<file path="src/rtl/tdm_demux8.sv">
// tdm_demux8: receive end of an 8:1 slot-multiplexed link.
// Locks to frame_sync, stages slots 0..6, and publishes the complete frame
// (slot 7 taken straight from din) on the slot-7 beat. A flywheel tolerates
// up to MISS_LIMIT-1 missing sync marks before lock is dropped.
module tdm_demux8 #(
   parameter int DW         = 1,
   parameter int MISS_LIMIT = 3
) (
   input  logic            clk,
   input  logic            rst_n,
   input  logic            en,
   input  logic            frame_sync,
   input  logic [DW-1:0]   din,
   output logic [8*DW-1:0] dout,
   output logic            frame_valid,
   output logic [2:0]      slot,
   output logic            locked,
   output logic            sync_err
);

   typedef enum logic {HUNT = 1'b0, LOCKED = 1'b1} state_t;

   state_t            state_q, state_d;
   logic [DW-1:0]     stage_q [7];
   logic [3:0]        miss_q;
   logic [4:0]        miss_inc;
   logic              drop;
   logic [8*DW-1:0]   frame_d;

   // State register
   always_ff @(posedge clk or negedge rst_n) begin
      if (!rst_n) state_q <= HUNT;
      else        state_q <= state_d;
   end

   // Next-state: HUNT waits for a sync beat; LOCKED falls back to HUNT once
   // the flywheel has seen MISS_LIMIT consecutive slot-0 beats without sync.
   always_comb begin
      miss_inc = {1'b0, miss_q} + 5'd1;
      drop     = 1'b0;
      state_d  = state_q;
      if (en) begin
         if (state_q == HUNT) begin
            if (frame_sync) state_d = LOCKED;
         end else if (slot == 3'd0 && !frame_sync && miss_inc >= 5'(MISS_LIMIT)) begin
            drop    = 1'b1;
            state_d = HUNT;
         end
      end
   end

   // Output decode
   always_comb begin
      locked = (state_q == LOCKED);
   end

   // Frame assembly: staged slots 0..6 plus the live slot-7 sample
   always_comb begin
      frame_d = '0;
      for (int k = 0; k < 7; k++) frame_d[k*DW +: DW] = stage_q[k];
      frame_d[7*DW +: DW] = din;
   end

   // Slot routing, staging, frame publication and sync/miss bookkeeping
   always_ff @(posedge clk or negedge rst_n) begin
      if (!rst_n) begin
         for (int k = 0; k < 7; k++) stage_q[k] <= '0;
         dout        <= '0;
         frame_valid <= 1'b0;
         sync_err    <= 1'b0;
         slot        <= 3'd0;
         miss_q      <= 4'd0;
      end else begin
         // Pulses last exactly one cycle regardless of en
         frame_valid <= 1'b0;
         sync_err    <= 1'b0;
         if (en) begin
            if (state_q == HUNT) begin
               if (frame_sync) begin
                  stage_q[0] <= din;
                  slot       <= 3'd1;
                  miss_q     <= 4'd0;
               end
            end else if (slot != 3'd0 && frame_sync) begin
               // Misaligned sync: abandon the partial frame and restart here
               sync_err   <= 1'b1;
               stage_q[0] <= din;
               slot       <= 3'd1;
               miss_q     <= 4'd0;
            end else if (slot == 3'd0) begin
               if (frame_sync) begin
                  stage_q[0] <= din;
                  slot       <= 3'd1;
                  miss_q     <= 4'd0;
               end else if (!drop) begin
                  stage_q[0] <= din;
                  slot       <= 3'd1;
                  miss_q     <= miss_inc[3:0];
               end else begin
                  slot   <= 3'd0;
                  miss_q <= 4'd0;
               end
            end else if (slot == 3'd7) begin
               dout        <= frame_d;
               frame_valid <= 1'b1;
               slot        <= 3'd0;
            end else begin
               stage_q[slot] <= din;
               slot          <= slot + 3'd1;
            end
         end
      end
   end

endmodule

</file>
<file path="config.mk">
export PLATFORM = ihp-sg13g2
export DESIGN_NAME = tdm_demux8
export DESIGN_NICKNAME = d
export VERILOG_FILES = /design/src/rtl/tdm_demux8.sv
export SDC_FILE = /design/constraint.sdc
export NUM_CORES = 1
export LEC_CHECK = 0
export ABC_AREA = 1
export BUFFER_PORTS_ARGS = -buffer_cell sg13g2_buf_2
export CAP_MARGIN = 20
export CELL_PAD_IN_SITES_DETAIL_PLACEMENT = 0
export CELL_PAD_IN_SITES_GLOBAL_PLACEMENT = 1
export CORE_AREA = 20 20 87 90
export DETAILED_ROUTE_END_ITERATION = 7
export DIE_AREA = 0 0 107 110
export GPL_ROUTABILITY_DRIVEN = 0
export GPL_TIMING_DRIVEN = 0
export PLACE_DENSITY = 0.87
export SLEW_MARGIN = 20
export SYNTH_ARGS = -nofsm -noshare
export SYNTH_HDL_FRONTEND = slang
export SYNTH_SLANG_ARGS = --single-unit
export TNS_END_PERCENT = 5
</file>
<file path="constraint.sdc">
create_clock -name clk -period 2.15 [get_ports clk]
set_clock_uncertainty 0.2 [all_clocks]
set_input_delay 0.1075 -clock clk [delete_from_list [all_inputs] [get_ports clk]]
set_output_delay 0.1075 -clock clk [all_outputs]
set_load 0.01 [all_outputs]
</file>
==> results of run 1 <==
==> sequential cells by signal (all words and copies together), names as in the netlist <==
signal	flops
dout	8
frame_d	7
frame_valid	1
locked	1
miss_q	4
slot	3
sync_err	1
==> layer usage <==
metal	share of wire	wire length [um]
Metal3	0.45	1440
Metal2	0.52	1680
Metal4	0.026	84
Metal5	0	0
==> tightest hold or removal path, delay by kind of cell, from the launching register on <==
kind,cells,cell delay (ns)
simple gates,1,0.04
buf+inv,1,0.05
flops,1,0.19
==> stage by stage <==
stage / hold WS (ns) / instances / setup WS, ns
after detailed placement: 0.0722 / 148 / 0.672
after global routing: 0.116 / 161 / 0.433
after CTS: 0.000887 / 160 / 0.549
after floorplan: 0.00451 / 125 / 1.01
after global placement: 0.0678 / 143 / 0.892
final: 0.0978 / 161 / 0.537
==> synthesized netlist by cell type (5+ instances only) <==
master	count
nor2b_1	5
a21oi_1	9
nor2_1	12
nand3_1	6
nand2_1	27
inv_1	18
o21ai_1	12
dfrbpq_1	25
==> report_power, final <==
| part | switching (uW) | internal (uW) |
|---|---|---|
| Combinational | 158 | 136 |
| Clock | 98.4 | 51.0 |
| Sequential | 58.3 | 829 |
==> worst min path at each step <==
stage	from	end	slack, ns	depth (start not counted)
2_1_floorplan	rst_n	dout[0]	0.005	0
3_3_place_gp	miss_q[2]	miss_q[2]	0.07	2
3_5_place_dp	miss_q[3]	miss_q[3]	0.07	2
4_1_cts	rst_n	sync_err	0.0009	2
5_1_grt	miss_q[1]	miss_q[1]	0.12	2
6_report	miss_q[3]	miss_q[3]	0.1	2
==> repair_timing <==
item	in CTS	in global routing
setup endpoints to repair	0	0
endpoints found under the hold margin	10	2
hold buffers	4	1
==> final cells by class <==
type,count,area share
sequential,25,0.514
clock inverter,3,0.00686
multi-input combinational,80,0.286
timing repair buffer,28,0.118
inverter,19,0.0457
clock buffer,5,0.0191
buffer,1,0.00991
==> cells by family (layout without fill, tap and decap cells) <==
kind of cell	after synthesis	after routing	synth area share
XOR/XNOR	2	2	0.0142
flip-flops	25	25	0.601
AND/OR/NAND/NOR	56	56	0.221
buffers and inverters	20	56	0.0650
AO/OA/AOI/OAI	22	22	0.0988
==> summary.txt, run 1 <==
Floorplanning
  – Core area: 4290 um2
  – Tap cell count: 0
  – Site Rows: 17
  – Width of the die: 107 um
  – Initial Util: 0.475
  – Die area: 11,800 um2
  – Die height: 110 um
  – # IOs: 19

GRT
  – First-pass GRT wire length: 5530 um
  – Metal4 Usage GRT: 0
  – Grt Metal2 use: 0.113
  – GR Layer Usage Metal3: 0.0656
  – Remaining global-route overflow: 0
  – Initial antenna violation count: 0
  – GRT Util Overall: 0.0434
  – Largest net degree at the start of global routing: 9
  – GR peak layer: Metal2
  – Vias in the first global route: 915

Placement
  – Number of port buffers: 18
  – Post-DP HPWL: 2420 um
  – Area of placed instances: 2240 um2

STA
  – RSZ-0062 raised after global routing: false
  – Max Clock Freq: 620 MHz
  – Final setup vio count: 0
  – Fin. max-slew vios: 0
  – Final hold viol count: 0
  – Slew @ Worst Pin: 0.239 ns
  – Max-fanout violation count: 0
  – TNS Setup: 0 ns
  – Slew margin rel.: 0.905
  – Clock period minus worst slack: 1.61 ns
  – Tcrit/Tclk final: 0.750

Clock network
  – Clock Tree Root: buf_2
  – Num CTS Buffers: 5
  – Max Buffers Root-to-Sink: 2
  – Post CTS Setup Buffer Count: 0
  – H-tree Lvls: 2
  – CTS Sinks: 25
  – Cts repair resizes: 0
  – CTS clk-pin slew, worst paths: 0.08 ns
  – TritonCTS clock tree: built
  – Later-pin clock latency in the skew report: 0.21 ns

Synthesis
  – Mapped Avg Cell Area: 16.3 um2
  – Largest area contributor in the netlist: dfrbpq_1
  – Total number of yosys warnings: 1
  – Ranking of synthesized cells by area: dfrbpq_1 60%, nand2_1 9.6%, o21ai_1 5.3%, inv_1 4.8%, nor2_1 4.3%
  – Top_reg_cell synth: dfrbpq_1
  – Syn_nets: 130
  – Seq/Total Area, Yosys: 0.601
  – Cell area after synthesis: 2040 um2
  – Post-synth top area share: 0.601
  – Distinct cell type count after synthesis: 19
  – Synthesized instance count: 125
  – Yosys reg bits: 25

Worst setup path
  – Max Fanout on Critical Path: 6
  – Critical Path Source: frame_sync
  – Arr. time, crit path: 1.52 ns
  – R2R Setup Slk: 0.58 ns
  – CP required: 2.05 ns
  – Worst setup path endpoint: frame_d[1]
  – CP Launch Type: input port
  – Slowest CP cell: dlygate4sd3_1
  – Cell breakdown of the critical path: dlygate4sd3_1 -> buf_2 -> nor2_1 -> nand3_1 -> nor2b_2 -> nand3_1 -> dlygate4sd3_1 -> nand2_1
  – Crit-path leading delay family: buffers and inverters
  – Max incr delay on CP: 0.40 ns
  – RR Startpoint: locked
  – Critical path endpoint category: flip-flop
  – Total buffers and inverters traversed by the critical path: 3
  – Reg2reg end: frame_d[1]
  – Kind of critical path: input port to flip-flop
  – Number of cells on the worst reg-to-reg path: 7
  – Levels on crit path: 8

Cells and area
  – Commonest non-fill, non-tap cell in the layout: nand2_1
  – Post-layout util: 0.555
  – Multi-input combinational cell area: 680 um2
  – Fin area: 2380 um2
  – Ant diodes: 0
  – Layout cell share with drive strength beyond 1: 0.174
  – Register area: 1220 um2
  – Fillers: 246
  – Most frequent cells in the layout: 27 x nand2_1, 25 x dfrbpq_1, 23 x buf_2, 21 x inv_1
  – Area Overhead vs Synth: 16.8%
  – Final nets: 165

Route
  – Detailed-route via count: 896
  – Final WL: 3200 um
  – Via density: 5.57
  – Pre-antenna DRT Iters: 4
  – Final ANT Viol Nets: 0
  – First DRT Iteration DRCs: 55
  – Per-cell routed wire length: 19.9 um
  – DRC errors left: 0

Pwr
  – Peak supply drop: 0.00297 V
  – Power per cell area: 559 nW/um2
  – Tot Pwr: 1330 uW
  – Lkg Pwr: 0.130 uW

Status
  – Status: complete, no violations

Worst hold path
  – Worst Hold Class: flip-flop to flip-flop

Flow run
  – Max_cap viols: 0
(Power assumes the default switching activity.)
==> run 2: changes to the inputs <==
ABC_AREA = 0   (was 1)
CORE_AREA = 20 20 92 95   (was 20 20 87 90)
DIE_AREA = 0 0 112 115   (was 0 0 107 110)
PLACE_DENSITY = 0.77   (was 0.87)
clock period = 1.3 ns   (was 2.15 ns; I/O delays follow)
==> run 2 against run 1 <==
Utilization shrank 6.0 points. First-iteration DRC count is 24% lower. Sequential share of layout area down 3.1 points. Non-clock buffer count increased by 12. Sequential cell count is the same. Register-to-register slack got worse by 0.51 ns. Critical path depth is 2 lower. Synthesized cell count shrank 27%. Global-route usage fell by 0.53 points. Die area is 9.4% higher. Combinational power grew 59%. Sequential power up 60%. Critical path type is now flip-flop to flip-flop. Critical endpoint is now frame_d[0]. Largest power group unchanged.
==> summary.txt, run 2 <==
Synthesis
  – Seq/Total Area, Yosys: 0.602 (was 0.601)
  – Mapped Avg Cell Area: 22.4 um2 (was 16.3 um2)
  – Distinct cell type count after synthesis: 22 (was 19)
  – Post-synth top area share: 0.602 (was 0.601)
  – Cell area after synthesis: 2040 um2 (about the same)
  – Largest area contributor in the netlist: dfrbpq_1 (unchanged)
  – Synthesized instance count: 91 (was 125)
  – Yosys reg bits: 25 (unchanged)
  – Ranking of synthesized cells by area: dfrbpq_1 60%, mux2_1 14%, buf_8 3.5%, nor3_1 2.7%, nand2b_1 2.2% (was dfrbpq_1 60%, nand2_1 9.6%, o21ai_1 5.3%, inv_1 4.8%, nor2_1 4.3%)
  – Total number of yosys warnings: 1 (unchanged)
  – Commonest cells post-synth: 25 x dfrbpq_1, 16 x mux2_1, 6 x nand2_1, 6 x nor3_1, 5 x nand2b_1 (was 27 x nand2_1, 25 x dfrbpq_1, 18 x inv_1)
  – Syn_nets: 96 (was 130)
  – Top-count cell post-synth: dfrbpq_1 (was nand2_1)
  – Top_reg_cell synth: dfrbpq_1 (unchanged)

Route
  – Routed length on Metal2: 1860 um (was 1680 um)
  – DRC errors left: 0 (unchanged)
  – Via density: 5.78 (was 5.57)
  – Metal3 Wirelength: 1490 um (was 1440 um)
  – Final WL: 3390 um (was 3200 um)
  – Per-cell routed wire length: 24.9 um (was 19.9 um)
  – Detailed-route via count: 786 (was 896)
  – Final ANT Viol Nets: 0 (unchanged)
  – Metal4 routed WL: 31 um (was 84 um)
  – First DRT Iteration DRCs: 42 (was 55)
  – Pre-antenna DRT Iters: 4 (unchanged)

Placement
  – Post-DP HPWL: 2460 um (was 2420 um)
  – Number of port buffers: 18 (unchanged)

Clock network
  – H-tree Lvls: 2 (unchanged)
  – CTS clk-pin slew, worst paths: 0.05 ns (was 0.08 ns)
  – Max Buffers Root-to-Sink: 2 (unchanged)
  – Clock Tree Root: buf_4 (was buf_2)
  – CTS Sinks: 25 (unchanged)
  – Num CTS Buffers: 5 (unchanged)
  – TritonCTS clock tree: built (unchanged)
  – Later-pin clock latency in the skew report: 0.19 ns (was 0.21 ns)

Pwr
  – Power per cell area: 868 nW/um2 (was 559 nW/um2)
  – Net switching power: 454 uW (was 315 uW)
  – Combinational fraction of design power: 0.212 (was 0.221)
  – Seq pwr share: 0.645 (was 0.667)
  – Lkg Pwr: 0.178 uW (was 0.130 uW)
  – Peak supply drop: 0.00454 V (was 0.00297 V)
  – Sw frac: 0.206 (was 0.236)
  – Pint: 1750 uW (was 1020 uW)
  – Clock power share: 0.143 (was 0.112)

Cells and area
  – Biggest register: dout (unchanged)
  – Most frequent cells in the layout: 23 x dfrbpq_1, 20 x buf_2, 16 x mux2_1, 9 x buf_1 (was 27 x nand2_1, 25 x dfrbpq_1, 23 x buf_2, 21 x inv_1)
  – Post-layout util: 0.495 (was 0.555)
  – Multi-input combinational cell area: 704 um2 (was 680 um2)
  – Largest register FFs: 8 (unchanged)
  – Area Overhead vs Synth: 24.9% (was 16.8%)
  – Commonest non-fill, non-tap cell in the layout: dfrbpq_1 (was nand2_1)
  – Layout cell share with drive strength beyond 1: 0.272 (was 0.174)
  – Fillers: 305 (was 246)
  – Register area: 1230 um2 (was 1220 um2)
  – Ant diodes: 0 (unchanged)
  – Final nets: 140 (was 165)

STA
  – Hold_ws: 0.0817 ns (was 0.0978 ns)
  – Max Clock Freq: 812 MHz
  – Final setup vio count: 0 (unchanged)
  – Max-fanout violation count: 0 (unchanged)
  – Clock period minus worst slack: 1.23 ns
  – Slew margin rel.: 0.902 (was 0.905)
  – Tcrit/Tclk final: 0.947
  – RSZ-0062 raised after global routing: false (unchanged)
  – Slew @ Worst Pin: 0.245 ns (was 0.239 ns)
  – Fin. max-slew vios: 0 (unchanged)
  – Final hold viol count: 0 (unchanged)

Worst setup path
  – CP required: 1.18 ns (was 2.05 ns)
  – Kind of critical path: flip-flop to flip-flop (was input port to flip-flop)
  – Critical Path Source: slot[0] (was frame_sync)
  – Levels on crit path: 6 (was 8)
  – Slowest CP cell: dfrbpq_2 (was dlygate4sd3_1)
  – Max Fanout on Critical Path: 8 (was 6)
  – Max incr delay on CP: 0.20 ns (was 0.40 ns)
  – Cell breakdown of the critical path: buf_8 -> buf_2 -> nor3_2 -> and4_1 -> a21o_1 -> mux2_1 (was dlygate4sd3_1 -> buf_2 -> nor2_1 -> nand3_1 -> nor2b_2 -> nand3_1 -> dlygate4sd3_1 -> nand2_1)
  – Reg2reg end: frame_d[0] (was frame_d[1])
  – Worst setup path endpoint: frame_d[0] (was frame_d[1])
  – Number of cells on the worst reg-to-reg path: 6 (was 7)
  – Total buffers and inverters traversed by the critical path: 2 (was 3)
  – Critical path endpoint category: flip-flop (unchanged)
  – Arr. time, crit path: 1.11 ns (was 1.52 ns)
  – Crit-path leading delay family: simple AND/OR/NAND/NOR gates (was buffers and inverters)
  – RR Startpoint: slot[0] (was locked)
  – CP Launch Type: flip-flop (was input port)
  – R2R Setup Slk: 0.07 ns (was 0.58 ns)

Flow run
  – Max_cap viols: 0 (unchanged)

GRT
  – Initial antenna violation count: 0 (unchanged)
  – Remaining global-route overflow: 0 (unchanged)
  – GRT Util Overall: 0.0381 (was 0.0434)
  – Vias in the first global route: 874 (was 915)
  – First-pass GRT wire length: 5220 um (was 5530 um)
  – Largest net degree at the start of global routing: 9 (unchanged)

Status
  – Status: complete, no violations (unchanged)

Floorplanning
  – Width of the die: 112 um (was 107 um)
  – Die area: 12,900 um2 (was 11,800 um2)
  – # IOs: 19 (unchanged)
  – Tap cell count: 0 (unchanged)
  – Site Rows: 19 (was 17)
  – Die height: 115 um (was 110 um)
  – Core area: 5140 um2 (was 4290 um2)
  – Initial Util: 0.396 (was 0.475)

Worst hold path
  – Worst Hold Class: flip-flop to flip-flop (unchanged)
==> run 2: cell count changes in the layout (fill, tap and decap cells not counted), moves of 7 or more <==
cell and change:
nand2_1 -21, inv_1 -15, a21oi_1 -7, o21ai_1 -9
nor2_1 -9, mux2_1 +16
==> run 2: logic make-up after synthesis <==
kind of cell	synth area share
buffers and inverters	0.0526
AND/OR/NAND/NOR	0.146
AO/OA/AOI/OAI	0.0570
multiplexers	0.143
flip-flops	0.602
==> run 2: worst reg2reg max path, delay by kind of cell (launching register included) <==
family | cells | stage delay [ns]
buffers and inverters | 2 | 0.17
muxes | 1 | 0.15
AOI/OAI and AO/OA | 1 | 0.10
DFF | 1 | 0.20
and+or+nand+nor | 2 | 0.30
==> run 2: how the worst min path moves through the flow <==
stage | slack, ns | endpoint | start | cells past startpoint
after floorplan | -0.05 | miss_q[1] | frame_sync | 1
after global placement | 0.06 | miss_q[3] | miss_q[3] | 1
after detailed placement | 0.07 | miss_q[3] | miss_q[3] | 1
after CTS | 0.08 | miss_q[3] | miss_q[3] | 1
after global routing | 0.09 | miss_q[3] | miss_q[3] | 1
final | 0.08 | miss_q[3] | miss_q[3] | 1
==> run 2: repair_timing <==
item | 4_1_cts | 5_1_grt
setup endpoints to repair | 17 | 14
hold endpoints to repair | 17 | 0
setup buffers | 3 | 4
pin swaps | 3 | 4
hold buffers | 6 | 0
resized for setup | 7 | 8
==> run 2: power by group through the flow <==
stage          clock, uW  combinational, uW  sequential (uW)
2_1_floorplan          0                276             1430
3_3_place_gp           0                424             1420
3_5_place_dp           0                437             1440
4_1_cts              328                472             1420
5_1_grt              348                513             1440
6_report             315                468             1420
==> run 2: cell type report <==
| cell class | count | area share |
|---|---|---|
| buffer | 3 | 0.0243 |
| clock buffer | 5 | 0.0286 |
| clock inverter | 3 | 0.00642 |
| inverter | 4 | 0.00928 |
| multi-input combinational | 58 | 0.277 |
| sequential | 25 | 0.483 |
| timing repair buffer | 38 | 0.171 |
==> run 2: per-stage QoR <==
stage	setup TNS [ns]	power, uW	cells	setup WS [ns]	instance area (um2)
after floorplan	0	1700	91	0.130	2040
after global placement	0	1850	109	0.0647	2200
after detailed placement	-2.88	1870	116	-0.334	2250
after CTS	0	2220	133	0.0204	2490
after global routing	0	2300	136	0.00540	2540
final	0	2210	136	0.0684	2540
==> run 2: layer usage <==
metal,track usage,vias to the layer above,part of all wire
Metal3,0.0595,10,0.44
Metal4,0,0,0.0092
Metal5,0,-,0
Metal1,-,429,-
Metal2,0.0989,347,0.55
==> run 3: changes to the inputs <==
--- a/config.mk
+++ b/config.mk
@@ -16,3 +16,2 @@
 export GPL_ROUTABILITY_DRIVEN = 0
-export GPL_TIMING_DRIVEN = 0
 export PLACE_DENSITY = 0.77
==> constraint.sdc (replaced) <==
create_clock -name clk -period 1.3 [get_ports clk]
set_clock_uncertainty 0.2 [all_clocks]
set_input_delay 0.13 -clock clk [delete_from_list [all_inputs] [get_ports clk]]
set_output_delay 0.13 -clock clk [all_outputs]
set_load 0.01 [all_outputs]
==> run 3 against run 2 <==
Non-clock buffer count decreased by 8. Sequential power about the same. Worst hold slack got worse by 0.069 ns. Sequential cell count unchanged. Global-route usage decreased by 0.099 points. Clock power decreased by 2%. Cell count decreased by 5.9%. Worst setup slack improved by 0.036 ns. Count of clock-buffer cells in the layout unchanged. Via count decreased by 0.89%. Combinational power decreased by 12%. Critical path type unchanged. Highest routed layer unchanged.
==> summary.txt, run 3 (same netlist as run 2, synthesis figures left out) <==
Status
  – Status: complete, no violations (unchanged)

Clock network
  – H-tree Lvls: 2 (unchanged)
  – TritonCTS clock tree: built (unchanged)
  – Num CTS Buffers: 5 (unchanged)
  – Max Buffers Root-to-Sink: 2 (unchanged)
  – CTS clk-pin slew, worst paths: 0.05 ns (about the same)
  – Clock Tree Root: buf_4 (unchanged)
  – Post CTS Setup Buffer Count: 0 (was 3)
  – Later-pin clock latency in the skew report: 0.19 ns (about the same)
  – CTS Sinks: 25 (unchanged)

Placement
  – Post-DP HPWL: 2340 um (was 2460 um)
  – Number of port buffers: 18 (unchanged)
  – Pre-CTS setup slack: 0.113 ns (was -0.334 ns)

Worst setup path
  – CP Launch Type: flip-flop (unchanged)
  – Worst setup path endpoint: frame_d[4] (was frame_d[0])
  – Kind of critical path: flip-flop to flip-flop (unchanged)
  – Max Fanout on Critical Path: 7 (was 8)
  – Critical path endpoint category: flip-flop (unchanged)
  – Number of cells on the worst reg-to-reg path: 4 (was 6)
  – Critical Path Source: slot[2] (was slot[0])
  – CP required: 1.18 ns (about the same)
  – R2R Setup Slk: 0.10 ns (was 0.07 ns)
  – RR Startpoint: slot[2] (was slot[0])
  – Arr. time, crit path: 1.08 ns (was 1.11 ns)
  – Reg2reg end: frame_d[4] (was frame_d[0])

Route
  – Via density: 6.09 (was 5.78)
  – Per-cell routed wire length: 24.3 um (was 24.9 um)
  – DRC errors left: 0 (unchanged)
  – Final WL: 3120 um (was 3390 um)
  – Final ANT Viol Nets: 0 (unchanged)
  – Pre-antenna DRT Iters: 4 (unchanged)
  – Detailed-route via count: 779 (was 786)
  – First DRT Iteration DRCs: 28 (was 42)

Floorplanning
  – Die height: 115 um (unchanged)
  – Die area: 12,900 um2 (unchanged)
  – Width of the die: 112 um (unchanged)
  – Core area: 5140 um2 (unchanged)
  – Tap cell count: 0 (unchanged)
  – Initial Util: 0.396 (unchanged)
  – Site Rows: 19 (unchanged)
  – # IOs: 19 (unchanged)

Worst hold path
  – Worst Hold Class: input port to flip-flop (was flip-flop to flip-flop)

STA
  – Final setup vio count: 0 (unchanged)
  – Max-fanout violation count: 0 (unchanged)
  – RSZ-0062 raised after global routing: false (unchanged)
  – Slew @ Worst Pin: 0.212 ns (was 0.245 ns)
  – Final worst slack: 0.105 ns (was 0.0684 ns)
  – Fin. max-slew vios: 0 (unchanged)
  – Tcrit/Tclk final: 0.919 (was 0.947)
  – Clock period minus worst slack: 1.20 ns (was 1.23 ns)
  – TNS Setup: 0 ns (unchanged)
  – Slew margin rel.: 0.915 (was 0.902)
  – Final hold viol count: 0 (unchanged)
  – Max Clock Freq: 837 MHz (was 812 MHz)

Pwr
  – Peak supply drop: 0.00328 V (was 0.00454 V)
  – Tot Pwr: 2140 uW (was 2210 uW)
  – Lkg Pwr: 0.185 uW (was 0.178 uW)
  – Power per cell area: 899 nW/um2 (was 868 nW/um2)

GRT
  – Initial antenna violation count: 0 (unchanged)
  – Vias in the first global route: 836 (was 874)
  – Largest net degree at the start of global routing: 9 (unchanged)
  – Remaining global-route overflow: 0 (unchanged)
  – First-pass GRT wire length: 5030 um (was 5220 um)
  – GRT Util Overall: 0.0371 (was 0.0381)

Cells and area
  – Layout cell share with drive strength beyond 1: 0.242 (was 0.272)
  – Final nets: 132 (was 140)
  – Fillers: 299 (was 305)
  – Commonest non-fill, non-tap cell in the layout: dfrbpq_1 (unchanged)
  – Multi-input combinational cell area: 728 um2 (was 704 um2)
  – Largest register FFs: 8 (unchanged)
  – Area Overhead vs Synth: 17.2% (was 24.9%)
  – Ant diodes: 0 (unchanged)
  – Register area: 1220 um2 (was 1230 um2)
  – Biggest register: dout (unchanged)
  – Most frequent cells in the layout: 25 x dfrbpq_1, 18 x buf_2, 16 x mux2_1, 10 x buf_1, 7 x inv_1 (was 23 x dfrbpq_1, 20 x buf_2, 16 x mux2_1, 9 x buf_1)

Flow run
  – Max_cap viols: 0 (unchanged)
## run 3: cell types whose count changed in the layout (fill, tap and decap cells not counted), moves of 2 or more
cell           change
buf_8              -3
buf_2              -2
dfrbpq_1           +2
dfrbpq_2           -2
dlygate4sd3_1      -2
nor3_1             -2
nor3_2             +2
## run 3: worst min path at each step
| stage | startpoint | endpoint | slack (ns) | depth (start not counted) |
|---|---|---|---|---|
| after floorplan | frame_sync | miss_q[1] | 0.01 | 1 |
| after global placement | miss_q[3] | miss_q[3] | 0.07 | 1 |
| after detailed placement | miss_q[2] | miss_q[2] | 0.07 | 1 |
| after CTS | en | slot[2] | 0.006 | 3 |
| after global routing | en | slot[2] | 0.02 | 3 |
| final | en | slot[2] | 0.01 | 3 |
## run 3: routing by layer
layer	vias up	GRT usage	wire [um]
Metal1	415	-	-
Metal2	350	0.0894	1590
Metal3	14	0.0629	1490
Metal4	0	0	36
Metal5	-	0	0
## run 3: what timing repair did
item                                   CTS  global route
resized for setup                        0             5
endpoints found under the hold margin   14             0
hold buffers                             4             0
setup endpoints to repair                0             3
## run 3: metrics by stage
stage	util	instances	cell area, um2	hold slack [ns]
floorplan	-	91	2040	0.0114
global placement	0.430	116	2210	0.0663
detailed placement	0.430	116	2210	0.0672
CTS	0.460	128	2360	0.00593
global route	0.465	128	2390	0.0190
finish	0.465	128	2390	0.0125
## run 3: area by class of cell
| cell class | instances | share of cell area |
|---|---|---|
| Clock buffer | 5 | 0.0304 |
| Timing Repair Buffer | 33 | 0.135 |
| Clock inverter | 3 | 0.00684 |
| Sequential cell | 25 | 0.513 |
| Inverter | 4 | 0.00913 |
| Multi-Input combinational cell | 58 | 0.305 |
## run 3: where the power goes
group          total [uW]  internal, uW  switching (uW)
logic                 410           231             179
registers            1430          1330             102
clock network         308           149             159
total                2140          1710             439
## run 3: worst max-delay path, cell delays in order, from the launching register on
cell and delay, ns:
dfrbpq_1 0.28, nand4_1 0.19, buf_1 0.13, nor3_1 0.11
mux2_1 0.18
